$ cat src/rtl/minne_pkg.sv
// Shared constants and helpers for the minne row encoder queue.
package minne_pkg;

  localparam int N_REQ  = 8;
  localparam int ADDR_W = 3;
  localparam int CNT_W  = 4;

  localparam logic ST_IDLE  = 1'b0;
  localparam logic ST_OFFER = 1'b1;

  function automatic logic [CNT_W-1:0] popcount8(input logic [N_REQ-1:0] v);
    logic [CNT_W-1:0] n;
    n = '0;
    for (int i = 0; i < N_REQ; i++) n = n + CNT_W'(v[i]);
    return n;
  endfunction

endpackage

$ cat src/rtl/pick_first8.sv
// Combinational find-first-set over 8 request bits, searching upward from a
// start index with wrap-around.
module pick_first8
  import minne_pkg::*;
(
  input  logic [N_REQ-1:0]  req,
  input  logic [ADDR_W-1:0] start,
  output logic [ADDR_W-1:0] idx,
  output logic              found
);

  logic [2*N_REQ-1:0] dbl;
  logic [2*N_REQ-1:0] shifted;
  logic [N_REQ-1:0]   rot;

  // rot[i] is request (start + i) mod 8, so the lowest set bit of rot is the winner
  assign dbl     = {req, req};
  assign shifted = dbl >> start;
  assign rot     = shifted[N_REQ-1:0];

  always_comb begin
    // NOTE: every output gets a default before the loop so no latch is inferred.
    idx   = '0;
    found = 1'b0;
    for (int i = N_REQ - 1; i >= 0; i--) begin
      if (rot[i]) begin
        idx   = start + ADDR_W'(i);
        found = 1'b1;
      end
    end
  end

endmodule

$ cat src/rtl/encoder8to3_queue.sv
// Queues 8 row request lines as pending bits and serialises them as 3-bit row
// addresses over Valid/Ready. Define ENC_ROUND_ROBIN_EN for round-robin picking.
module encoder8to3_queue
  import minne_pkg::*;
(
  input  logic              Clk,
  input  logic              Rst_n,
  input  logic              Select,
  input  logic              Load,
  input  logic [N_REQ-1:0]  Z,
  input  logic              Clear,
  input  logic              Ready,
  output logic [ADDR_W-1:0] A,
  output logic              Valid,
  output logic [CNT_W-1:0]  Count,
  output logic              Overrun
);

  logic [N_REQ-1:0]  pend;
  logic [N_REQ-1:0]  pend_next;
  logic [N_REQ-1:0]  pop_mask;
  logic [N_REQ-1:0]  load_bits;
  logic              state;
  logic              pop;
  logic              hold;
  logic [ADDR_W-1:0] start;
  logic [ADDR_W-1:0] pick_idx;
  logic              pick_found;

  assign Valid     = (state == ST_OFFER);
  assign pop       = Valid & Ready;
  assign pop_mask  = pop ? (N_REQ'(1) << A) : '0;
  assign load_bits = (Load & Select) ? Z : '0;
  assign pend_next = Clear ? '0 : ((pend & ~pop_mask) | load_bits);
  // An offered address must not change under the consumer while it stalls
  assign hold      = Valid & ~Ready & ~Clear;

`ifdef ENC_ROUND_ROBIN_EN
  logic [ADDR_W-1:0] rr_ptr;
  logic [ADDR_W-1:0] rr_ptr_next;

  // rr_ptr holds the next search start, i.e. last popped row + 1
  assign rr_ptr_next = pop ? (A + ADDR_W'(1)) : rr_ptr;
  assign start       = rr_ptr_next;

  always_ff @(posedge Clk or negedge Rst_n) begin
    if (!Rst_n) rr_ptr <= '0;
    else        rr_ptr <= rr_ptr_next;
  end
`else
  assign start = '0;
`endif

  pick_first8 u_pick (
    .req   (pend_next),
    .start (start),
    .idx   (pick_idx),
    .found (pick_found)
  );

  always_ff @(posedge Clk or negedge Rst_n) begin
    if (!Rst_n) begin
      pend    <= '0;
      state   <= ST_IDLE;
      A       <= '0;
      Count   <= '0;
      Overrun <= 1'b0;
    end else begin
      // NOTE: state registers use non-blocking assignment so every flop samples pre-edge values.
      pend  <= pend_next;
      state <= (pend_next != '0) ? ST_OFFER : ST_IDLE;
      Count <= popcount8(pend_next);
      if (!hold) A <= pick_found ? pick_idx : '0;
      if (Clear)                                    Overrun <= 1'b0;
      else if ((load_bits & pend & ~pop_mask) != '0) Overrun <= 1'b1;
    end
  end

endmodule

$ cat config.mk
export PLATFORM = ihp-sg13g2
export DESIGN_NAME = encoder8to3_queue
export DESIGN_NICKNAME = d
export VERILOG_FILES = /design/src/rtl/minne_pkg.sv /design/src/rtl/pick_first8.sv /design/src/rtl/encoder8to3_queue.sv
export SDC_FILE = /design/constraint.sdc
export NUM_CORES = 1
export LEC_CHECK = 0
export BUFFER_PORTS_ARGS = -buffer_cell sg13g2_buf_2
export CAP_MARGIN = 10
export CORE_MARGIN = 22
export CORE_UTILIZATION = 57
export CTS_BUF_LIST = sg13g2_buf_4 sg13g2_buf_8 sg13g2_buf_16
export DETAILED_ROUTE_END_ITERATION = 6
export MAX_ROUTING_LAYER = Metal4
export PLACE_DENSITY = 0.81
export SYNTH_ARGS = -nofsm -noshare
export SYNTH_HDL_FRONTEND = slang
export SYNTH_SLANG_ARGS = --single-unit
$ cat constraint.sdc
create_clock -name Clk -period 2.4 [get_ports Clk]
set_input_delay 0.6 -clock Clk [delete_from_list [all_inputs] [get_ports Clk]]
set_output_delay 0.6 -clock Clk [all_outputs]
set_load 0.005 [all_outputs]
==> results.py, run 1 <==
metrics = {
    "run_status": {
        "status": "completed",
    },
    "power_and_ir_drop": {
        "finalPower_mw": 0.756,
        "p_clk_share_pct": 19.8,
        "p_seq_share_pct": 58.0,
        "switching_share_pct": 24.2,
        "max-vdd-ir-drop_uv": 3730,
        "leakagePower_nw": 89.6,
        "switching_power_mw": 0.183,
        "p_int_mw": 0.573,
        "powerDensity_nw_per_um2": 285,
        "p_comb_share_pct": 22.2,
    },
    "logic_synthesis": {
        "syn_inst": 178,
        "syn_nets": 192,
        "netlist_area_um2": 2360,
        "synth_area_per_cell_um2": 13.2,
        "ys_ff_latch": 17,
        "synth_top_area_share_pct": 35.4,
        "synth_comb_area_leader": "simple AND/OR/NAND/NOR gates",
        "synthFlopType": "dfrbpq_1",
        "yosysMostFrequentCell": "o21ai_1",
        "synthTopCellsByCount": "29 x o21ai_1, 20 x nand2_1, 17 x dfrbpq_1, 15 x a21oi_1, 14 x inv_1",
        "synth.yosys.seq_area_share_pct": 35.4,
        "yosys.area_share.simple_pct": 27.1,
        "synth_area_leaders": "dfrbpq_1 35%, o21ai_1 11%, nand2_1 6.2%",
        "yosys.area_share.xor_xnor_pct": 2.47,
        "synth_compound_area_share_pct": 26.7,
        "ys_warn_count": 1,
        "synth_top_cell_by_area": "dfrbpq_1",
        "synth.distinct_cells": 29,
        "muxShareOfSynthArea_pct": 1.54,
    },
    "critical_path": {
        "cp-start-kind": "primary input",
        "r2r_setup_slack_ns": 0.48,
        "slowest_delay_ns": 0.23,
        "cp.required_ns": 2.45,
        "path_cells": "buf_2 -> nand3b_1 -> o21ai_1 -> mux2_1 -> a221oi_1 -> o21ai_1 -> and2_1 -> xor2_1 -> and2_1 -> a221oi_1",
        "crit_path_end_kind": "register",
        "path_class": "in -> reg",
        "rr_startpoint": "A[0]",
        "r2r-end": "Count[2]",
        "arrival_ns": 2.08,
        "slowest_stage": "o21ai_1",
        "crit_path_start": "Ready",
        "worstPathMaxFanout": 5,
        "reg2regPathDepth": 10,
    },
    "cts": {
        "htreeDepth": 2,
        "clock_latency_ns": 0.19,
        "cts_root_buffer": "buf_4",
        "cts_resized": 0,
        "clockBufferDepth": 2,
        "cts_tree": "done",
        "cts_setup_buffers": 0,
        "clock-sinks": 17,
        "cts_buffers": 5,
        "hold_buffers": 0,
        "clk_pin_slew_ns": 0.04,
    },
    "sta": {
        "fin_skew_ns": 0.00404,
        "fmax_mhz": 492,
        "setup_viol": 0,
        "rsz0062_at_grt": "no",
        "drv_slew": 0,
        "period_needed_ns": 2.03,
        "worstMarginPinSlew_ns": 0.327,
        "whs_ns": 0.280,
        "finalHoldViolations": 0,
        "slew_headroom_pct": 87.0,
        "finalCritPeriodShare_pct": 84.7,
        "fin_tns_setup_ns": 0,
        "drv_fanout": 0,
    },
    "floorplan": {
        "num_rows": 16,
        "start_util_pct": 61.0,
        "die_area_um2": 11700,
        "die_w_um": 108,
        "core-area_um2": 3860,
        "die_h_um": 108,
        "ioPinCount": 23,
        "tap_cells": 0,
    },
    "grt": {
        "grt_antenna_before_repair": 0,
        "grt_pass1_wl_mm": 8.10,
        "grt_usage_pct": 8.62,
        "grt_max_degree": 9,
        "grt-ovfl-total": 0,
        "grt_pass1_vias": 1300,
    },
    "placement": {
        "dp.final_hpwl_mm": 4.15,
        "place_congestion": 0.622,
        "place_inst": 206,
        "dpl_cell_area_um2": 2570,
        "io_buffers": 22,
    },
    "worst_hold_path": {
        "hold_depth": 2,
        "whs_endpoint": "Overrun",
        "hp-class": "reg -> reg",
        "hp-start": "Overrun",
    },
    "route": {
        "drt_iter0_drc": 192,
        "wire_per_inst_um": 24.1,
        "ant_nets": 0,
        "vias_per_cell": 6.66,
        "routed-via-count": 1426,
        "route.detailed.drc": 0,
        "routed_wl_mm": 5.16,
        "drt-pass1-iter-count": 4,
    },
    "flow_run": {
        "max-cap-violations": 0,
    },
    "cells_and_area": {
        "syn2layout_area_growth_pct": 12.8,
        "multi_input_area_um2": 1360,
        "drive_gt1_share_pct": 15.0,
        "final_cells": 214,
        "n_antenna_cell": 0,
        "regArea_um2": 833,
        "fillers": 194,
        "finish.net_count": 227,
        "fin_area_um2": 2660,
    },
}
## critical path, delay by kind of cell
| kind | cells | cell delay [ns] |
|---|---|---|
| simple gates | 3 | 0.37 |
| compound gates | 4 | 0.69 |
| buf+inv | 1 | 0.07 |
| mux | 1 | 0.21 |
| xor+xnor | 1 | 0.13 |
## power groups by stage
stage	clock network, mW	logic [mW]	registers (mW)
2_1_floorplan	0	0.117	0.437
3_3_place_gp	0	0.160	0.441
3_5_place_dp	0	0.166	0.442
4_1_cts	0.153	0.167	0.438
5_1_grt	0.166	0.185	0.441
6_report	0.149	0.168	0.438
## metrics by stage
| step | utilization [%] | setup WS (ns) |
|---|---|---|
| 3_3_place_gp | 66.5 | 0.236 |
| 5_1_grt | 68.8 | 0.277 |
| 4_1_cts | 68.8 | 0.385 |
| 3_5_place_dp | 66.5 | 0.193 |
| 2_1_floorplan | - | 0.355 |
| 6_report | 68.8 | 0.368 |
## worst max path at each step
stage | end | slack, ns | cells after the start
floorplan | Count[1] | 0.35 | 10
global placement | Count[1] | 0.24 | 10
detailed placement | Count[2] | 0.19 | 10
CTS | Count[2] | 0.38 | 10
global route | Count[2] | 0.28 | 12
finish | Count[2] | 0.37 | 10
## layout make-up
type | count | area share (%)
clock inverter | 3 | 0.615
timing repair buffer | 34 | 10.8
inverter | 15 | 3.28
sequential | 17 | 31.4
multi-input combinational | 140 | 51.2
clock buffer | 5 | 2.73
## sequential cells by signal (all words and copies together), names as in the netlist
| name | cells |
|---|---|
| pend | 8 |
| Count | 4 |
| A | 3 |
| Overrun | 1 |
| Valid | 1 |
## per-layer routing
metal	GRT usage, %	share of wire (%)	routed length, um
Metal2	17.2	52	2700
Metal3	8.45	42	2140
Metal4	0.281	6.1	315
Metal5	-	0	0
## kinds of logic after synthesis
family	after synthesis
compound gates	61
xor+xnor	4
buf+inv	21
flops	17
mux	2
simple gates	73
## cells in the final DEF (no fill, tap or decap), types with 3 or more instances in the layout
cell      count
or2_1         3
nand3b_1      3
nor2b_1       4
buf_1        12
nand3_1      10
a221oi_1      6
nor3_1        9
nand2b_1      6
o21ai_1      29
buf_4         5
and2_1        8
nor2_1        6
buf_2        22
a21o_1        6
dfrbpq_1     17
inv_1        17
a21oi_1      15
nand2_1      20
No activity file was read; power rests on OpenSTA's default activity.
==> inputs of run 2 (changes only) <==
==> constraint.sdc (replaced) <==
create_clock -name Clk -period 1.9 [get_ports Clk]
set_input_delay 0.475 -clock Clk [delete_from_list [all_inputs] [get_ports Clk]]
set_output_delay 0.475 -clock Clk [all_outputs]
set_load 0.005 [all_outputs]
==> run 2 against run 1 <==
Clock power increased by 27%. Utilization increased by 7.2 points. Via count increased by 7.4%. Non-clock buffer count increased by 28. Cell count increased by 13%. Total power increased by 31%. Sequential power increased by 27%. Worst setup slack got worse by 0.30 ns. Critical endpoint unchanged.
==> results.py, run 2 (synthesized netlist as in run 1, its figures left out) <==
metrics = {
    "run_status": {
        "status": "completed",
    },
    "placement": {
        "dp.final_hpwl_mm": 4.41,
        "place_congestion": 0.612,
        "dpl_cell_area_um2": 2770,
        "io_buffers": 22,
        "pre_cts_slack_ns": -0.145,
    },
    "sta": {
        "setup_viol": 0,
        "finalHoldViolations": 0,
        "drv_fanout": 0,
        "fmax_mhz": 545,
        "finalCritPeriodShare_pct": 96.5,
        "period_needed_ns": 1.83,
        "whs_ns": 0.287,
        "setup_ws_ns": 0.0663,
        "fin_skew_ns": 0.00220,
        "drv_slew": 0,
        "slew_headroom_pct": 85.4,
        "worstMarginPinSlew_ns": 0.366,
        "rsz0062_at_grt": "yes",
    },
    "floorplan": {
        "die_w_um": 108,
        "start_util_pct": 61.0,
        "num_rows": 16,
        "core-area_um2": 3860,
        "die_area_um2": 11700,
        "ioPinCount": 23,
        "die_h_um": 108,
        "tap_cells": 0,
    },
    "cts": {
        "clock-sinks": 17,
        "cts_root_buffer": "buf_4",
        "clk_pin_slew_ns": 0.04,
        "clockBufferDepth": 2,
        "clock_latency_ns": 0.18,
        "cts_tree": "done",
        "cts_buffers": 5,
        "htreeDepth": 2,
        "hold_buffers": 0,
    },
    "worst_hold_path": {
        "hold_depth": 2,
        "hp-start": "Overrun",
        "hp-class": "reg -> reg",
        "whs_endpoint": "Overrun",
    },
    "critical_path": {
        "crit_path_end_kind": "register",
        "cp-start-kind": "primary input",
        "worstPathMaxFanout": 3,
        "rr_startpoint": "A[2]",
        "r2r_setup_slack_ns": 0.13,
        "path_class": "in -> reg",
        "r2r-end": "Count[2]",
        "reg2regPathDepth": 11,
        "cp.required_ns": 1.95,
        "arrival_ns": 1.88,
    },
    "route": {
        "route.detailed.drc": 0,
        "drt-pass1-iter-count": 4,
        "vias_per_cell": 6.33,
        "route.metal4.wl_um": 406,
        "wire_per_inst_um": 22.5,
        "ant_nets": 0,
        "dr_wl_metal3_mm": 2.23,
        "routed-via-count": 1532,
        "drt_iter0_drc": 107,
        "wl_metal2_mm": 2.82,
        "routed_wl_mm": 5.45,
    },
    "grt": {
        "grt_pass1_wl_mm": 8.75,
        "grt-ovfl-total": 0,
        "grt_usage_pct": 9.10,
        "grt_max_degree": 9,
        "grt_pass1_vias": 1469,
        "grt_antenna_before_repair": 0,
    },
    "cells_and_area": {
        "fin_util_pct": 76.0,
        "layout_common_cells": "32 x buf_1, 29 x o21ai_1, 28 x buf_2",
        "regMostFlops": "pend",
        "top_regs": "pend (8), Count (4), A (3)",
        "drive_gt1_share_pct": 17.4,
        "finish.net_count": 255,
        "n_antenna_cell": 0,
        "fin_area_um2": 2930,
        "syn2layout_area_growth_pct": 24.6,
        "largest_reg_flops": 8,
        "final_common_cell": "buf_1",
    },
    "power_and_ir_drop": {
        "max-vdd-ir-drop_uv": 3960,
        "leakagePower_nw": 75.4,
        "powerDensity_nw_per_um2": 337,
        "finalPower_mw": 0.989,
    },
    "flow_run": {
        "max-cap-violations": 0,
    },
}
[run 2: cell types whose count changed in the layout (fill, tap and decap cells not counted), sizes merged]
cell	delta
buf	+28
[run 2: power by group]
group          total, mW  internal [mW]  switching, mW
clock              0.189          0.101         0.0874
combinational      0.244          0.113          0.131
sequential         0.557          0.532         0.0248
[run 2: critical path: stages]
cell and delay, ns:
buf_16 0.05, nand3b_1 0.12, o21ai_1 0.16, buf_2 0.12, nand3_1 0.08, a221oi_1 0.19
or3_2 0.17, a21oi_2 0.06, o21ai_1 0.16, buf_1 0.12, nand2b_1 0.06, a221oi_1 0.12
[run 2: timing repair]
| item | CTS | global route |
|---|---|---|
| setup buffers | 0 | 1 |
| endpoints found under the setup margin | 0 | 4 |
| resized for setup | 0 | 8 |
[run 2: metrics by stage]
stage               std cells  TNS (ns)
floorplan                 178         0
global placement          233    -0.134
detailed placement        233    -0.410
CTS                       241         0
global route              242   -0.0257
finish                    242         0
[run 2: how the worst max path moves through the flow]
| stage | slack, ns | startpoint | end | cells after the start |
|---|---|---|---|---|
| after floorplan | 0.003 | Ready | Count[1] | 10 |
| after CTS | 0.04 | Ready | Count[1] | 12 |
| after detailed placement | -0.15 | Ready | Count[1] | 12 |
| final | 0.07 | Ready | Count[2] | 12 |
| after global routing | -0.03 | Ready | Count[2] | 12 |
| after global placement | -0.05 | Ready | Count[1] | 12 |
[run 2: routing by layer]
layer / part of all wire (%) / track usage (%) / vias up
Metal5: 0 / - / -
Metal4: 7.4 / 0.482 / 0
Metal2: 52 / 17.7 / 675
Metal3: 41 / 9.11 / 89
Metal1: - / - / 768
[run 2: layout make-up]
type                    count  area (um^2)
clock buffers               5         72.6
clock inverters             3         16.3
fillers                   184          927
inverters                  15         87.1
multi-input cells         140         1370
flip-flops and latches     17          835
repair buffers             62          555
==> inputs of run 3 (changes only) <==
--- a/config.mk
+++ b/config.mk
@@ -8,11 +8,11 @@
 export BUFFER_PORTS_ARGS = -buffer_cell sg13g2_buf_2
 export CAP_MARGIN = 10
 export CORE_MARGIN = 22
-export CORE_UTILIZATION = 57
-export CTS_BUF_LIST = sg13g2_buf_4 sg13g2_buf_8 sg13g2_buf_16
+export CORE_UTILIZATION = 59
+export CTS_BUF_LIST = sg13g2_buf_8
 export DETAILED_ROUTE_END_ITERATION = 6
 export MAX_ROUTING_LAYER = Metal4
-export PLACE_DENSITY = 0.81
+export PLACE_DENSITY = 0.83
 export SYNTH_ARGS = -nofsm -noshare
 export SYNTH_HDL_FRONTEND = slang
 export SYNTH_SLANG_ARGS = --single-unit
==> run 3 against run 2 <==
The flow now finishes with violations (setup timing). Register-to-register slack worse by 0.09 ns. Sequential cell count unchanged. Combinational power about the same. Fmax down 4.3%. Sequential share of layout area down 0.20 points. Count of clock-buffer cells in the layout unchanged. Critical path type unchanged. Largest power group unchanged.
==> results.py, run 3 (synthesized netlist as in run 1, its figures left out) <==
metrics = {
    "sta": {
        "period_needed_ns": 1.92,
        "setup_viol": 1,
        "rsz0062_at_grt": "yes",
        "fmax_mhz": 522,
        "finalCritPeriodShare_pct": 101,
        "worstMarginPinSlew_ns": 0.350,
        "finalHoldViolations": 0,
        "slew_headroom_pct": 86.1,
        "drv_slew": 0,
        "setup_ws_ns": -0.0160,
        "whs_ns": 0.285,
        "drv_fanout": 0,
        "fin_skew_ns": 0.00199,
    },
    "power_and_ir_drop": {
        "finalPower_mw": 1.10,
        "powerDensity_nw_per_um2": 374,
        "max-vdd-ir-drop_uv": 4660,
        "leakagePower_nw": 74.8,
    },
    "critical_path": {
        "critPathBufInv": 3,
        "worstPathMaxFanout": 4,
        "cp-start-kind": "primary input",
        "crit_path_end_kind": "register",
        "slowest_delay_ns": 0.22,
        "critical_path.top_delay_family": "simple AND/OR/NAND/NOR gates",
        "cp.required_ns": 1.90,
        "path_cells": "buf_16 -> buf_2 -> nand3_1 -> buf_2 -> o21ai_1 -> mux2_1 -> a221oi_1 -> or3_2 -> and2_1 -> xor2_1 -> and2_2 -> a221oi_1",
        "path_class": "in -> reg",
        "arrival_ns": 1.91,
        "slowest_stage": "or3_2",
    },
    "cells_and_area": {
        "layout_common_cells": "30 x buf_1, 29 x o21ai_1, 28 x buf_2",
        "largest_reg_flops": 8,
        "n_antenna_cell": 0,
        "finish.net_count": 252,
        "drive_gt1_share_pct": 18.0,
        "syn2layout_area_growth_pct": 25.2,
        "fin_util_pct": 77.5,
        "final_common_cell": "buf_1",
        "top_regs": "pend (8), Count (4), A (3)",
        "regMostFlops": "pend",
    },
    "flow_run": {
        "max-cap-violations": 0,
    },
    "worst_hold_path": {
        "hp-class": "reg -> reg",
    },
    "run_status": {
        "violations": "setup timing",
        "status": "finished, violations left",
    },
    "cts": {
        "cts_buffers": 5,
        "clock-sinks": 17,
        "cts_root_buffer": "buf_8",
        "clk_pin_slew_ns": 0.03,
        "clock_latency_ns": 0.14,
        "clockBufferDepth": 2,
        "htreeDepth": 2,
        "cts_tree": "done",
    },
    "placement": {
        "dp.final_hpwl_mm": 4.42,
        "io_buffers": 22,
        "place_congestion": 0.642,
    },
    "floorplan": {
        "num_rows": 16,
        "die_area_um2": 11500,
        "tap_cells": 0,
        "core-area_um2": 3800,
        "ioPinCount": 23,
        "die_h_um": 107,
        "start_util_pct": 61.9,
        "die_w_um": 107,
    },
    "grt": {
        "grt_max_degree": 9,
        "grt_usage_pct": 9.83,
        "grt_pass1_wl_mm": 8.61,
        "grt-ovfl-total": 0,
        "grt_antenna_before_repair": 0,
        "grt_pass1_vias": 1395,
    },
    "route": {
        "routed_wl_mm": 6.04,
        "routed-via-count": 1587,
        "route.detailed.drc": 0,
        "ant_nets": 0,
        "drt_iter0_drc": 162,
        "wire_per_inst_um": 25.3,
        "drt-pass1-iter-count": 4,
        "vias_per_cell": 6.64,
    },
}
==> run 3: cell types whose count changed in the layout (fill, tap and decap cells not counted), sizes merged <==
cell,previous run,this run
buf,67,64
==> run 3: through the flow <==
step | worst slack (ns) | setup TNS (ns) | instance area, um^2 | std cells
after floorplan | 0.00259 | 0 | 2360 | 178
after global placement | -0.0442 | -0.109 | 2750 | 230
after detailed placement | -0.115 | -0.362 | 2750 | 230
after CTS | 0.0228 | 0 | 2880 | 238
after global routing | -0.0793 | -0.216 | 2950 | 239
final | -0.0160 | -0.0160 | 2950 | 239
==> run 3: cell type report <==
| type | instances | area (um^2) |
|---|---|---|
| sequential | 17 | 833 |
| clock inverter | 3 | 16.3 |
| fill | 166 | 855 |
| clock buffer | 5 | 118 |
| multi-input combinational | 140 | 1380 |
| inverter | 15 | 87.1 |
| timing repair buffer | 59 | 517 |
==> run 3: what timing repair did <==
item | CTS | global route
resized for setup | 0 | 9
endpoints found under the hold margin | 0 | 0
hold buffers | 0 | 0
setup buffers | 0 | 1
setup endpoints to repair | 0 | 3
==> run 3: tightest hold or removal path, cell delays in order (launching register included) <==
cell and delay [ns]:
dfrbpq_1 0.17, a21oi_1 0.05, nor2_1 0.03
==> run 3: final timing paths <==
check | start | to | slack [ns] | cells past startpoint
worst max-delay path | Ready | Count[2] | -0.02 | 12
worst min-delay path | Overrun | Overrun | 0.29 | 2
worst max register to register | A[2] | Count[2] | 0.04 | 10
worst min register to register | Overrun | Overrun | 0.29 | 2
max in group asynchronous | Rst_n | Count[2] | 1.03 | 2
min in group asynchronous | Rst_n | pend[2] | 0.55 | 1
==> run 3: metal layers <==
metal	vias up	wire length [um]	GRT usage, %
Metal1	762	-	-
Metal2	728	3200	20.2
Metal3	97	2340	9.40
Metal4	0	506	0.0878
Metal5	-	0	-
==> run 3: power breakdown <==
part	switching, mW	internal [mW]	total [mW]
clock	0.103	0.198	0.301
combinational	0.136	0.110	0.246
sequential	0.0240	0.533	0.557
